File: config.mk
export PLATFORM = asap7
export DESIGN_NAME = sc_bitstream_accum_et_flat
export DESIGN_NICKNAME = d
export VERILOG_FILES = /design/src/rtl/sc_bitstream_accum_et_pkg.sv /design/src/rtl/sc_bitstream_accum_et_if.sv /design/src/rtl/sc_bitstream_accum_et_ones_ctr.sv /design/src/rtl/sc_bitstream_accum_et.sv /design/src/flat_wrapper.sv
export SDC_FILE = /design/constraint.sdc
export NUM_CORES = 1
export LEC_CHECK = 0
export ABC_AREA = 1
export BUFFER_PORTS_ARGS = -buffer_cell BUFx2_ASAP7_75t_R
export CAP_MARGIN = 20
export CELL_PAD_IN_SITES_DETAIL_PLACEMENT = 0
export CELL_PAD_IN_SITES_GLOBAL_PLACEMENT = 1
export CORE_UTILIZATION = 45
export CORNER = WC
export CTS_BUF_LIST = BUFx8_ASAP7_75t_R
export DETAILED_ROUTE_END_ITERATION = 16
export PLACE_DENSITY = 0.88
export SYNTH_ARGS = -nofsm -noshare
export SYNTH_HDL_FRONTEND = slang
export SYNTH_SLANG_ARGS = --single-unit
File: constraint.sdc
# times in ps, capacitances in fF
create_clock -name clk -period 505 [get_ports clk]
set_input_delay 151.5 -clock clk [delete_from_list [all_inputs] [get_ports clk]]
set_output_delay 151.5 -clock clk [all_outputs]
set_load 1 [all_outputs]
File: src/rtl/sc_bitstream_accum_et_pkg.sv
// Shared types and helpers for the stochastic bitstream accumulator.
package sc_accum_pkg;

    typedef enum logic [1:0] {
        IDLE = 2'd0,
        RUN  = 2'd1,
        DONE = 2'd2
    } state_t;

    // Run lengths beyond the full-length run are treated as full length.
    function automatic int unsigned clamp_len(input int unsigned len, input int unsigned cnt_w);
        return (len > cnt_w) ? cnt_w : len;
    endfunction

    function automatic int unsigned slice_lo(input int unsigned idx, input int unsigned cnt_w);
        return idx * (cnt_w + 1);
    endfunction

endpackage

File: src/rtl/sc_bitstream_accum_et_if.sv
// Run control, sample input and result handshake of the bitstream accumulator.
interface sc_bitstream_accum_et_if #(
    parameter int NUM_STREAMS = 8,
    parameter int CNT_W       = 8,
    parameter int LEN_W       = $clog2(CNT_W + 1)
);
    logic                             start;
    logic [LEN_W-1:0]                 len_log2;
    logic                             in_valid;
    logic [NUM_STREAMS-1:0]           bits;
    logic                             busy;
    logic                             out_valid;
    logic                             out_ready;
    logic [NUM_STREAMS*(CNT_W+1)-1:0] result;

    modport master (
        output start, len_log2, in_valid, bits, out_ready,
        input  busy, out_valid, result
    );

    modport slave (
        input  start, len_log2, in_valid, bits, out_ready,
        output busy, out_valid, result
    );
endinterface

File: src/rtl/sc_bitstream_accum_et_ones_ctr.sv
// Per-stream ones counter with synchronous clear.
module sc_ones_ctr #(
    parameter int CNT_W = 8
) (
    input  logic         clk,
    input  logic         rst_n,
    input  logic         clr,
    input  logic         en,
    input  logic         bit_in,
    output logic [CNT_W:0] cnt
);

    // NOTE: sequential state uses non-blocking assignments so every register
    // samples pre-edge values regardless of block ordering.
    always_ff @(posedge clk or negedge rst_n) begin
        if (!rst_n) begin
            cnt <= '0;
        end else if (clr) begin
            cnt <= '0;
        end else if (en) begin
            cnt <= cnt + (CNT_W+1)'(bit_in);
        end
    end

endmodule

File: src/rtl/sc_bitstream_accum_et.sv
// Counts ones per SC bitstream over 2^len valid samples and presents the
// counts rescaled to the full-length run behind a valid/ready handshake.
module sc_bitstream_accum_et
    import sc_accum_pkg::*;
#(
    parameter  int NUM_STREAMS = 8,
    parameter  int CNT_W       = 8,
    localparam int LEN_W       = $clog2(CNT_W + 1)
) (
    input logic                    clk,
    input logic                    rst_n,
    sc_bitstream_accum_et_if.slave bus
);

    localparam int RES_W = NUM_STREAMS * (CNT_W + 1);

    state_t             state_q, state_d;
    logic               clr, en, load;
    logic [LEN_W-1:0]   len_q, len_next, shamt;
    logic [CNT_W:0]     scnt_q, last_idx;
    logic [CNT_W:0]     cnt [NUM_STREAMS];
    logic [RES_W-1:0]   result_q, result_d;

    assign len_next = LEN_W'(clamp_len(32'(bus.len_log2), CNT_W));
    assign last_idx = ((CNT_W+1)'(1) << len_q) - (CNT_W+1)'(1);
    assign shamt    = LEN_W'(CNT_W) - len_q;

    for (genvar g = 0; g < NUM_STREAMS; g++) begin : g_stream
        sc_ones_ctr #(.CNT_W(CNT_W)) u_ctr (
            .clk    (clk),
            .rst_n  (rst_n),
            .clr    (clr),
            .en     (en),
            .bit_in (bus.bits[g]),
            .cnt    (cnt[g])
        );
        // Include the sample being accepted so the result lands on the same edge.
        assign result_d[slice_lo(g, CNT_W) +: CNT_W+1] =
            (cnt[g] + (CNT_W+1)'(bus.bits[g])) << shamt;
    end

    // NOTE: every always_comb output gets a default first so no path
    // leaves it unassigned and infers a latch.
    always_comb begin
        state_d = state_q;
        clr     = 1'b0;
        en      = 1'b0;
        load    = 1'b0;
        unique case (state_q)
            IDLE: begin
                if (bus.start) begin
                    clr     = 1'b1;
                    state_d = RUN;
                end
            end
            RUN: begin
                if (bus.in_valid) begin
                    en = 1'b1;
                    if (scnt_q == last_idx) begin
                        load    = 1'b1;
                        state_d = DONE;
                    end
                end
            end
            DONE: begin
                if (bus.out_ready) begin
                    if (bus.start) begin
                        clr     = 1'b1;
                        state_d = RUN;
                    end else begin
                        state_d = IDLE;
                    end
                end
            end
            default: state_d = IDLE;
        endcase
    end

    // NOTE: the result registers are reset too, so nothing stale is visible
    // after a reset that interrupts a run.
    always_ff @(posedge clk or negedge rst_n) begin
        if (!rst_n) begin
            state_q  <= IDLE;
            len_q    <= '0;
            scnt_q   <= '0;
            result_q <= '0;
        end else begin
            state_q <= state_d;
            if (clr) begin
                len_q  <= len_next;
                scnt_q <= '0;
            end else if (en) begin
                scnt_q <= scnt_q + (CNT_W+1)'(1);
            end
            if (load) begin
                result_q <= result_d;
            end
        end
    end

    assign bus.busy      = (state_q == RUN);
    assign bus.out_valid = (state_q == DONE);
    assign bus.result    = result_q;

endmodule

File: src/flat_wrapper.sv
// flat-port wrapper written by rule: the top's interface ports become plain ports
module sc_bitstream_accum_et_flat import sc_accum_pkg::*;
#(
    parameter  int NUM_STREAMS = 8,
    parameter  int CNT_W       = 8,
    localparam int LEN_W       = $clog2(CNT_W + 1)
)
  (clk, rst_n, bus_start, bus_len_log2, bus_in_valid, bus_bits, bus_out_ready, bus_busy, bus_out_valid, bus_result);
  sc_bitstream_accum_et_if #(.NUM_STREAMS(NUM_STREAMS), .CNT_W(CNT_W)) bus_i ();
  input logic clk;
  input logic rst_n;
  input wire logic [$bits(bus_i.start)-1:0] bus_start;
  input wire logic [$bits(bus_i.len_log2)-1:0] bus_len_log2;
  input wire logic [$bits(bus_i.in_valid)-1:0] bus_in_valid;
  input wire logic [$bits(bus_i.bits)-1:0] bus_bits;
  input wire logic [$bits(bus_i.out_ready)-1:0] bus_out_ready;
  output wire logic [$bits(bus_i.busy)-1:0] bus_busy;
  output wire logic [$bits(bus_i.out_valid)-1:0] bus_out_valid;
  output wire logic [$bits(bus_i.result)-1:0] bus_result;
  assign bus_i.start = bus_start;
  assign bus_i.len_log2 = bus_len_log2;
  assign bus_i.in_valid = bus_in_valid;
  assign bus_i.bits = bus_bits;
  assign bus_i.out_ready = bus_out_ready;
  assign bus_busy = bus_i.busy;
  assign bus_out_valid = bus_i.out_valid;
  assign bus_result = bus_i.result;
  sc_bitstream_accum_et #(.NUM_STREAMS(NUM_STREAMS), .CNT_W(CNT_W)) u_core (.clk(clk), .rst_n(rst_n), .bus(bus_i));
endmodule
**After elaboration in Yosys (flattened, before gate mapping)**

Cells that the tools add are included.

- Input port bits: 17
- Bits in registers: 159
- Word-level logic and storage cells: 76
- Output and inout port bits: 74

- Add/subtract/negate cells: 11
- Shifts and indexed selects: 9
- Reductions and logical operators: 3
- Magnitude comparators: 1
- Mux-type cells: 33
- Eq/ne operators: 7

Operator list:

| kind | count |
|---|---|
| $mux 9 | 18 |
| $add 9x1->9 | 8 |
| $shl 9x4->9 | 8 |
| $add 9x1->9 const B | 1 |
| $eq 9x9->1 | 1 |
| $shl 1x4->9 const A | 1 |
| $sub 9x2->9 const B | 1 |
| $mux 1 | 8 |
| $mux 2 | 4 |
| $ne 2x2->1 const B | 3 |
| $pmux 2 s3 | 1 |
| $gt 4x4->1 const B | 1 |
| $mux 4 | 1 |
| $reduce_and 4->1 | 1 |
| $sub 4x4->4 const A | 1 |
| $eq 2x1->1 const B | 1 |
| $eq 2x2->1 const B | 1 |
| $logic_not 2->1 | 1 |
| $ne 2x1->1 const B | 1 |
| $pmux 1 s2 | 1 |
| $reduce_bool 2->1 | 1 |

**Depth between registers and ports, before layout**

Gate-level depths: netlist (run 1).

- Depth after elaboration: 6
- Gate-level depth with buffers: 12
- Gate-level depth less buffers: 11

**Hierarchy**

Synthesis (run 1) repeated with hierarchy kept, for this count alone.

- Cell total of the unflattened synthesis: 1548
- Area total of the unflattened synthesis: 194.978 µm²

By module, submodules not included:

| module | instances | seq. area each (µm²) | area each (µm²) | cells an instance |
|---|---|---|---|---|
| sc_bitstream_accum_et | 1 | 32.980 | 128.144 | 1060 |
| sc_ones_ctr | 8 | 3.412 | 8.354 | 61 |

**Worst setup path after synthesis (run 1)**

OpenSTA, ideal clock, no wires.

- Path type: in2reg
- Start: input bus_bits[7]
- End: register u_core.result_q[71] (netlist: u_core.bus.result[71])
- Stages: 10
- Buffers on the path: 0
- Arrival time: 463.4 ps
- Library setup time: 36.6 ps
- Required time: 468.4 ps
- Setup slack: 5.0 ps
- Path through: INVx1 -> NOR2x1 -> NAND3x1 -> NOR2x1 -> AND2x2 -> NOR2x1 -> AOI21x1 -> NAND2x1 -> OAI21x1 -> AOI21x1

- Word-level cells in the longest chain between the ends: 2

Ends and longest elaborated chain:

| element | RTL line | source |
|---|---|---|
| start: declaration | flat_wrapper.sv:15 | `input wire logic [$bits(bus_i.bits)-1:0] bus_bits;` |
| $add 9x1->9 | sc_bitstream_accum_et.sv:39 | `(cnt[g] + (CNT_W+1)'(bus.bits[g])) << shamt;` |
| $shl 9x4->9 | sc_bitstream_accum_et.sv:39 |  |
| end signal: assignment | sc_bitstream_accum_et.sv:96 | `result_q <= result_d;` |
| end: declaration | sc_bitstream_accum_et.sv:22 | `logic [RES_W-1:0] result_q, result_d;` |

Every way passes these cells.
A chain may end at the register's enable or synchronous reset.

**Worst setup path in the final report (run 1)**

- Start: register u_core.len_q[0]
- End: register u_core.result_q[45] (netlist: u_core.bus.result[45])

- Word-level cells in the longest chain between the ends: 6
- Elaborated cells between the ends (all ways): 8
- Classes of those cells: 2 x add/sub; 1 x eq/ne; 2 x shift; 3 x mux

Ends and longest elaborated chain:

| element | RTL line | source |
|---|---|---|
| start: declaration | sc_bitstream_accum_et.sv:19 | `logic [LEN_W-1:0] len_q, len_next, shamt;` |
| start signal: assignment | sc_bitstream_accum_et.sv:90 | `len_q <= len_next;` |
| $shl 1x4->9 | sc_bitstream_accum_et.sv:25 | `assign last_idx = ((CNT_W+1)'(1) << len_q) - (CNT_W+1)'(1);` |
| $sub 9x2->9 | sc_bitstream_accum_et.sv:25 |  |
| $eq 9x9->1 | sc_bitstream_accum_et.sv:59 | `if (scnt_q == last_idx) begin` |
| $mux 1 | sc_bitstream_accum_et.sv:59 |  |
| $mux 1 | sc_bitstream_accum_et.sv:57 | `if (bus.in_valid) begin` |
| $mux 1 | sc_bitstream_accum_et.sv:49 | `unique case (state_q)` |

Several ways; a longest one is shown, not always the timed one.

==> results of run 1 <==
[how the worst min path moves through the flow]
stage / startpoint / end / slack (ps)
floorplan: u_core.bus.result[28]$_DFFE_PN0P_ / u_core.bus.result[28]$_DFFE_PN0P_ / 79
CTS: rst_n / u_core.bus.result[0]$_DFFE_PN0P_ / 68
detailed placement: u_core.bus.result[28]$_DFFE_PN0P_ / u_core.bus.result[28]$_DFFE_PN0P_ / 83
finish: rst_n / u_core.bus.result[0]$_DFFE_PN0P_ / 69
global route: rst_n / u_core.bus.result[0]$_DFFE_PN0P_ / 65
global placement: u_core.g_stream[0].u_ctr.cnt[8]$_DFFE_PN0P_ / u_core.g_stream[0].u_ctr.cnt[8]$_DFFE_PN0P_ / 82
[area by class of cell]
cell class | count | area, µm²
tap | 144 | 4.20
clock inverter | 12 | 1.04
tie | 159 | 6.95
sequential | 159 | 60.3
fill | 1995 | 180
inverter | 186 | 8.33
timing repair buffer | 262 | 22.3
multi-input combinational | 859 | 93.6
clock buffer | 20 | 3.50
[metal layers]
layer  routed length, µm  part of all wire  global-route usage  vias to the layer above
M7                     0                 0                   0                        -
M6                     0                 0                   0                        0
M5                    71             0.018              0.0194                        0
M4                   516              0.13              0.0304                       68
M3                  1930              0.48               0.206                      941
M2                  1520              0.38               0.269                     7322
M1                     -                 -                   -                     4857
[sequential cells by signal, summed over array words and instances, names as in the netlist]
name and count:
u_core.bus.result 72, u_core.g_stream.u_ctr.cnt 72, u_core.len_q 4, u_core.scnt_q 9, u_core.state_q 2
[worst max-delay path, stage by stage, from the launching register on]
cell         delay [ps]
DFFASRHQNx1         126
NAND2x2              49
AO21x1               46
XOR2x1               38
NOR2x1               28
NAND2x2              28
NOR3x2               52
BUFx6f               59
NOR2x1               21
AO21x1               26
[stage by stage]
| stage | setup slack [ps] | TNS (ps) | power (W) | hold slack (ps) |
|---|---|---|---|---|
| finish | -12.6 | -234 | 0.00187 | 68.9 |
| global route | -28.7 | -1324 | 0.00195 | 64.6 |
| CTS | -8.32 | -82.5 | 0.00186 | 67.9 |
| detailed placement | -22.5 | -505 | 0.00163 | 83.2 |
| global placement | -18.9 | -213 | 0.00162 | 82.0 |
| floorplan | 5.03 | 0 | 0.00134 | 79.4 |
[what timing repair did]
action | 4_1_cts | 5_1_grt
gates resized for setup | 19 | 9
pin swaps | 8 | 1
gates cloned | 1 | 2
setup endpoints to repair | 52 | 73
hold buffers | 0 | 0
setup buffers | 6 | 1
[power groups by stage]
stage	combinational, W	clock [W]	sequential (W)
2_1_floorplan	0.00106	0	0.000283
3_3_place_gp	0.00133	0	0.000288
3_5_place_dp	0.00134	0	0.000289
4_1_cts	0.00135	0.000231	0.000283
5_1_grt	0.00142	0.000240	0.000285
6_report	0.00136	0.000229	0.000283
[cell usage in the layout, fill, tap and decap left out, drive strengths merged, types with 46 or more instances in the layout]
cell / Yosys / final
NOR2: 117 / 117
AO21: 92 / 92
DFFASRHQN: 159 / 159
NAND2: 130 / 130
INV: 186 / 198
BUF: 134 / 282
TIEHI: 1 / 159
AOI21: 105 / 105
OAI21: 114 / 114
AO32: 54 / 54
NAND3: 46 / 46
[cells by family (layout without fill, tap and decap cells)]
kind of cell    Yosys count  count (layout)  synth area share
compound gates          435             435             0.285
xor+xnor                 34              34            0.0317
buf+inv                 320             480             0.108
flops                   159             159             0.350
other cells               1             159          0.000254
simple gates            390             390             0.225
==> results.ini, run 1 <==
[drt]
dr_total_vias=13188
drt_iter0_markers=235
remaining_drc_errors=0
viasPerCell=7.32
wirelength_mm=4.03
wl_per_cell_um=2.24
dr.pass1.iters=4
postRouteAntennaNets=0

[global_routing]
grt_pass1_vias=11529
grt_usage=0.107
grt_max_degree=56
grt_pass1_wl_mm=6.26
overflow=0

[power_and_ir_drop]
p_per_area_nw_per_um2=9360
leakage_nw=2140
p_switching_w=0.000974
clockPowerShare=0.122
intPower_w=0.000899
swShare=0.519
peakVddDrop_uv=4160
combPwrFrac=0.727
seqPwrFrac=0.151

[synth]
ys_types=33
synthTopCellsByArea=DFFASRHQNx1, OAI21x1, AOI21x1
synth_cells=1339
ys.flop_type=DFFASRHQNx1
ys_seq_elements=159
synth_top_area_frac=0.350
synth_area_per_cell_um2=0.129
async_flop_share=1.00
yosys.area.top_type=DFFASRHQNx1
synth.most_common_cell=INVx1
syn_area_um2=172
yosysSeqAreaShare=0.350
synth-warning-count=1
netlist_top_cells_count=INVx1, DFFASRHQNx1, NAND2x1, BUFx2, NOR2x1

[finish]
final_cell_area_um2=200
final_util=0.527
final_cells=1801
area_delta_synth_final_pct=16.1
num_antenna_cells=0
fin_nets=1661
layout-drive-gt1-share=0.241

[worst_setup_path]
reg2regPathDepth=9
cp.required_ps=569
cp_max_fo=17
critPathLaunchType=register
cp-startpoint=u_core.len_q[0]$_DFFE_PN0P_
cp-endpoint=u_core.bus.result[45]$_DFFE_PN0P_
critPathArrivalTime_ps=582
path_class=reg2reg
end_kind=register
r2r-start=u_core.len_q[0]$_DFFE_PN0P_
rrSetupSlack_ps=-13
r2r_end=u_core.bus.result[45]$_DFFE_PN0P_

[placed_design]
hpwlAfterDp_mm=3.05
place.gp.congestion=0.619
dp.cells=1759
place_area_um2=194
port_buffers=90

[clock_tree]
cts_buffers=17
numClockSinks=159
root_buffer=BUFx8
cts_tree=done
clock_path_buffers=2
clk_pin_slew_ps=28
h-tree-depth=4
clkLatencyLatePin_ps=96

[sta]
period_share=1.02
fmax_ghz=1.93
fin_crit_ps=518
setup_viol=50
worst_slew_margin_rel=0.189
finalHoldViolCount=0
fin_ws_ps=-12.6
tightest_slew_ps=259
skew_ps=7.11
rsz0062_at_grt=yes
slew_violations=0

[status]
violations=negative setup slack
status=finished, violations left

[die]
row_count=72
fp.coreArea_um2=380
die_x_um=21.6
io-pin-count=91
start_util=0.454
die-area_um2=466
die_h_um=21.6

[worst_hold_path]
holdCritPathClass=in2async

[run]
max_cap_viol_count=0

(Power assumes the default switching activity.)
==> inputs of run 2 (changes only) <==
Settings changed: ABC_AREA 1 to 0.
==> run 2 against run 1 <==
Against the previous run: the flow still finishes with violations (negative setup slack); clock-buffer cell count shrank 3; worst setup slack lost 19 ps; total power grew 8.7%; synthesized cell count grew 9.0%; sequential power grew 43%; highest routed layer is now M7; maximum frequency shrank 3.6%; die area grew 6.6%; sequential share of layout area shrank 3.7 points; cell count grew 16%; hold slack gained 4.7 ps; first-iteration DRC count grew 100%.
==> results.ini, run 2 <==
[finish]
fin_nets=1945
layout_common_cells=BUFx2, AO21x1, DFFASRHQNx1, TIEHIx1, INVx1
final_cells=2089
num_antenna_cells=0
final_util=0.563
n_fill_cell=2075
layout-drive-gt1-share=0.406
area_delta_synth_final_pct=23.1
final_common_cell=BUFx2

[synth]
yosysSeqAreaShare=0.326
yosys.area_share.simple=0.227
netlist_top_cells_count=AO21x1, DFFASRHQNx1, INVx1, BUFx2, AND2x2
synth_area_per_cell_um2=0.127
synth-warning-count=1
synthAdderAreaFrac=0
syn_area_um2=185
synth_comb_area_leader=compound AO/OA/AOI/OAI gates
ys.flop_type=DFFASRHQNx1
synth_compound_area_frac=0.311
ys_types=45
synth.most_common_cell=AO21x1
synthTopCellsByArea=DFFASRHQNx1, AO21x1, BUFx2
synth_top_area_frac=0.326
synth_cells=1459
synthXorXnorAreaFrac=0.0459
async_flop_share=1.00
ys_seq_elements=159
yosys.area.top_type=DFFASRHQNx1

[worst_setup_path]
crit_top_cell=BUFx6f
cp-endpoint=u_core.bus.result[32]$_DFFE_PN0P_
slowest_stage=DFFASRHQNx1
r2r_end=u_core.bus.result[32]$_DFFE_PN0P_
cp_top_family=buffers and inverters
cp_max_fo=8
cp-startpoint=u_core.len_q[2]$_DFFE_PN0P_
reg2regPathDepth=10
rrSetupSlack_ps=-32
r2r-start=u_core.len_q[2]$_DFFE_PN0P_
cp.depth=10
cp.required_ps=573
crit_chain=BUFx3 > NAND2x2 > OR3x1 > OA211x2 > AND4x2 > BUFx6f > NAND3x2 > BUFx6f > BUFx6f > AO22x2
critPathLaunchType=register
path_class=reg2reg
end_kind=register
critPathArrivalTime_ps=604
slowest_delay_ps=112
cp.buffers_inverters=4

[clock_tree]
clk_pin_slew_ps=29
cts_buffers=17
clkLatencyLatePin_ps=98
numClockSinks=159
root_buffer=BUFx8
cts_tree=done
h-tree-depth=4
clock_path_buffers=2

[die]
start_util=0.457
die_h_um=22.3
die-area_um2=496
fp.coreArea_um2=405
io-pin-count=91
die_x_um=22.3
row_count=74

[worst_hold_path]
holdCritPathClass=in2async

[sta]
skew_ps=7.35
setup_viol=72
worst_slew_margin_rel=0.303
finalHoldViolCount=0
fmax_ghz=1.86
tightest_slew_ps=223
fin_crit_ps=537
slew_violations=0
holdWs_ps=73.6
rsz0062_at_grt=yes
period_share=1.06
fin_ws_ps=-32.0

[status]
status=finished, violations left
violations=negative setup slack

[placed_design]
place.gp.congestion=0.624
dp.cells=2041
hpwlAfterDp_mm=3.97
port_buffers=90

[global_routing]
overflow=0
grt_max_degree=68
grt_pass1_vias=14213
grt_pass1_wl_mm=7.75
grt_usage=0.122

[drt]
dr.pass1.iters=4
viasPerCell=7.88
drt_iter0_markers=477
postRouteAntennaNets=0
wl_per_cell_um=2.44
dr_total_vias=16467
remaining_drc_errors=0
wirelength_mm=5.10

[power_and_ir_drop]
peakVddDrop_uv=3910
p_total_w=0.00204
leakage_nw=2770
p_per_area_nw_per_um2=8950

[run]
max_cap_viol_count=0

## run 2: cell types whose count changed in the layout (fill, tap and decap cells not counted), moves of 58 or more
cell	previous run	this run
BUFx2	197	324
AOI21x1	105	14
AO21x1	92	181
NOR2x1	114	35
NAND2x1	126	61
AND2x2	19	83
OR3x1	8	66
## run 2: worst min path at each step
stage                                                      from                                           to  slack (ps)  cells after the start
global placement    u_core.g_stream[1].u_ctr.cnt[8]$_DFFE_PN0P_  u_core.g_stream[1].u_ctr.cnt[8]$_DFFE_PN0P_          81                      1
global route                                              rst_n                u_core.state_q[1]$_DFFE_PN0P_          70                      1
finish                                                    rst_n  u_core.g_stream[6].u_ctr.cnt[4]$_DFFE_PN0P_          74                      1
floorplan           u_core.g_stream[1].u_ctr.cnt[8]$_DFFE_PN0P_  u_core.g_stream[1].u_ctr.cnt[8]$_DFFE_PN0P_          79                      1
CTS                                                       rst_n  u_core.g_stream[6].u_ctr.cnt[4]$_DFFE_PN0P_          70                      1
detailed placement  u_core.g_stream[2].u_ctr.cnt[8]$_DFFE_PN0P_  u_core.g_stream[2].u_ctr.cnt[8]$_DFFE_PN0P_          83                      1
## run 2: layout make-up
class / count / area [µm²] / area share
multi-input cells: 1014 / 109 / 0.479
flip-flops and latches: 159 / 60.3 / 0.265
repair buffers: 418 / 35.1 / 0.154
inverters: 159 / 7.32 / 0.0321
tie cells: 159 / 6.95 / 0.0305
well taps: 148 / 4.32 / 0.0189
clock buffers: 17 / 2.97 / 0.0131
clock inverters: 15 / 1.79 / 0.00787
## run 2: logic make-up (layout without fill, tap and decap cells)
family | count (synthesis) | after routing
AO/OA/AOI/OAI | 506 | 506
flip-flops | 159 | 159
AND/OR/NAND/NOR | 454 | 455
other | 1 | 159
XOR/XNOR | 53 | 53
buffers and inverters | 286 | 609
## run 2: metrics by stage
step | TNS, ps | cell area [µm²] | setup WS [ps]
floorplan | -502 | 194 | -19.5
global placement | -1188 | 220 | -25.9
detailed placement | -1857 | 220 | -36.6
CTS | -1501 | 227 | -27.9
global route | -2690 | 228 | -43.5
finish | -1838 | 228 | -32.0
## run 2: report_power, final
part           leakage, nW  switching, W  internal (W)
Combinational         2380      0.000707      0.000700
Sequential             319     0.0000582      0.000347
Clock                 78.6      0.000122      0.000102
Total                 2770      0.000887       0.00115
## run 2: what timing repair did
item                                   4_1_cts  5_1_grt
setup endpoints to repair                   72       72
setup buffers                                8        2
pin swaps                                    5       13
cloned                                       5        1
gates resized for setup                     25       18
endpoints found under the hold margin        0        0
hold buffers                                 0        0
## run 2: routing by layer
layer	up-vias	wire [µm]	track usage	share of wire
M4	90	751	0.0350	0.15
M1	5948	-	-	-
M3	1434	2410	0.237	0.47
M5	4	87	0.0244	0.017
M2	8989	1840	0.300	0.36
M7	-	4	0.000900	0.00078
M6	2	4	0	0.00078
==> inputs of run 3 (changes only) <==
Clock period 505 ps to 480 ps, I/O delays scaled along.
==> run 3 against run 2 <==
Against the previous run: the run still ends with negative setup slack unresolved; clock skew down 0.41 ps; flip-flop and latch count unchanged; first-iteration DRC count down 7.1%; wire length down 1.2%; combinational power up 9%; non-clock buffer count up 14; critical path type unchanged.
==> results.ini, run 3 (synthesis results as in run 2) <==
[clock_tree]
hold_buffers=0
cts_buffers=17
clock_path_buffers=2
clkLatencyLatePin_ps=97
root_buffer=BUFx8
cts_tree=done
h-tree-depth=4
numClockSinks=159
clk_pin_slew_ps=27

[die]
die_h_um=22.3
die-area_um2=496
die_x_um=22.3
fp.coreArea_um2=405
row_count=74
start_util=0.457
io-pin-count=91

[worst_setup_path]
path_class=reg2reg
cp_max_fo=24
end_kind=register
critPathLaunchType=register
critPathArrivalTime_ps=600
cp.required_ps=544
reg2regPathDepth=10

[finish]
final_cells=2103
layout-drive-gt1-share=0.411
final_common_cell=BUFx2
layout_common_cells=BUFx2, AO21x1, DFFASRHQNx1, TIEHIx1, INVx1
fin_nets=1959
area_delta_synth_final_pct=23.9
multi_input_area_um2=109
area.sequential_um2=60.3
n_fill_cell=2017
num_antenna_cells=0

[power_and_ir_drop]
p_per_area_nw_per_um2=9490
intPower_w=0.00124
combPwrFrac=0.701
p_switching_w=0.000938
p_total_w=0.00218
peakVddDrop_uv=3990
clockPowerShare=0.105
swShare=0.431
seqPwrFrac=0.193
leakage_nw=2800

[drt]
wirelength_mm=5.04
drt_iter0_markers=443
remaining_drc_errors=0
wl_per_cell_um=2.40
dr_total_vias=16390
postRouteAntennaNets=0
dr.pass1.iters=4
viasPerCell=7.79

[placed_design]
port_buffers=90
place.gp.congestion=0.633
hpwlAfterDp_mm=3.95
dp.cells=2061

[sta]
tightest_slew_ps=193
worst_slew_margin_rel=0.398
skew_ps=6.94
final.setup.tns_ps=-3378
period_share=1.12
setup_viol=73
finalHoldViolCount=0
slew_violations=0
fmax_ghz=1.87
fin_ws_ps=-55.6
fin_crit_ps=536
rsz0062_at_grt=yes

[global_routing]
overflow=0
grt_pass1_wl_mm=7.68
grt_pass1_vias=14122
grt_usage=0.121
grt_max_degree=51

[status]
status=finished, violations left
violations=negative setup slack

[run]
max_cap_viol_count=0

[worst_hold_path]
holdCritPathClass=in2async

[run 3: changes by cell type in the layout (fill, tap and decap cells not counted), moves of 3 or more]
cell / delta
BUFx12f: +3
NAND2x1: -5
AO22x2: -6
INVx6: -4
NAND2x2: +5
BUFx2: +13
AND2x4: +3
AND2x2: -3
AO22x1: +6
[run 3: worst paths after layout]
path	startpoint	end	slack, ps
worst max-delay path	u_core.len_q[2]$_DFFE_PN0P_	u_core.bus.result[3]$_DFFE_PN0P_	-56
worst min-delay path	rst_n	u_core.g_stream[5].u_ctr.cnt[6]$_DFFE_PN0P_	41
worst max register to register	u_core.len_q[2]$_DFFE_PN0P_	u_core.bus.result[3]$_DFFE_PN0P_	-56
worst min register to register	u_core.g_stream[2].u_ctr.cnt[8]$_DFFE_PN0P_	u_core.g_stream[2].u_ctr.cnt[8]$_DFFE_PN0P_	83
max in group asynchronous	rst_n	u_core.g_stream[7].u_ctr.cnt[5]$_DFFE_PN0P_	303
min in group clk	u_core.g_stream[2].u_ctr.cnt[8]$_DFFE_PN0P_	u_core.g_stream[2].u_ctr.cnt[8]$_DFFE_PN0P_	83
[run 3: stage by stage]
stage | util | setup WS (ps) | cell area (µm²) | hold WS, ps
2_1_floorplan | - | -44.5 | 194 | 79.1
3_3_place_gp | 0.548 | -59.8 | 222 | 80.9
3_5_place_dp | 0.548 | -73.1 | 222 | 83.0
4_1_cts | 0.564 | -50.5 | 228 | 38.5
5_1_grt | 0.567 | -62.2 | 229 | 36.2
6_report | 0.567 | -55.6 | 229 | 41.4
[run 3: cell type report]
| class | count | share of cell area |
|---|---|---|
| flip-flops and latches | 159 | 0.263 |
| clock inverters | 14 | 0.00490 |
| well taps | 148 | 0.0188 |
| inverters | 159 | 0.0321 |
| multi-input cells | 1014 | 0.477 |
| clock buffers | 18 | 0.0137 |
| tie cells | 159 | 0.0303 |
| repair buffers | 432 | 0.160 |
[run 3: routing by layer]
metal / routed length, µm / share of wire / global-route usage / up-vias
M3: 2390 / 0.47 / 0.233 / 1452
M1: - / - / - / 5973
M7: 0 / 0 / 0 / -
M4: 765 / 0.15 / 0.0355 / 108
M2: 1780 / 0.35 / 0.296 / 8854
M6: 8 / 0.0016 / 0 / 0
M5: 96 / 0.019 / 0.0265 / 3
[run 3: power groups by stage]
stage                     logic (W)  registers, W  clock network [W]
after floorplan             0.00104      0.000433                  0
after global placement      0.00144      0.000425                  0
after detailed placement    0.00146      0.000426                  0
after CTS                   0.00149      0.000420           0.000230
after global routing        0.00158      0.000426           0.000240
final                       0.00153      0.000421           0.000229
[run 3: critical path, cell delays in order (launching register included)]
cell and delay, ps:
DFFASRHQNx1 100, BUFx3 48, OR3x1 55, AO21x1 40
AND5x2 36, AND4x2 33, BUFx6f 33, NAND3x2 47
BUFx12f 50, AND2x2 34, AO21x1 23
[run 3: what timing repair did]
action | CTS | global route
setup endpoints to repair | 73 | 75
pin swaps | 9 | 4
resized for setup | 28 | 16
setup buffers | 5 | 3
gates cloned | 2 | 0
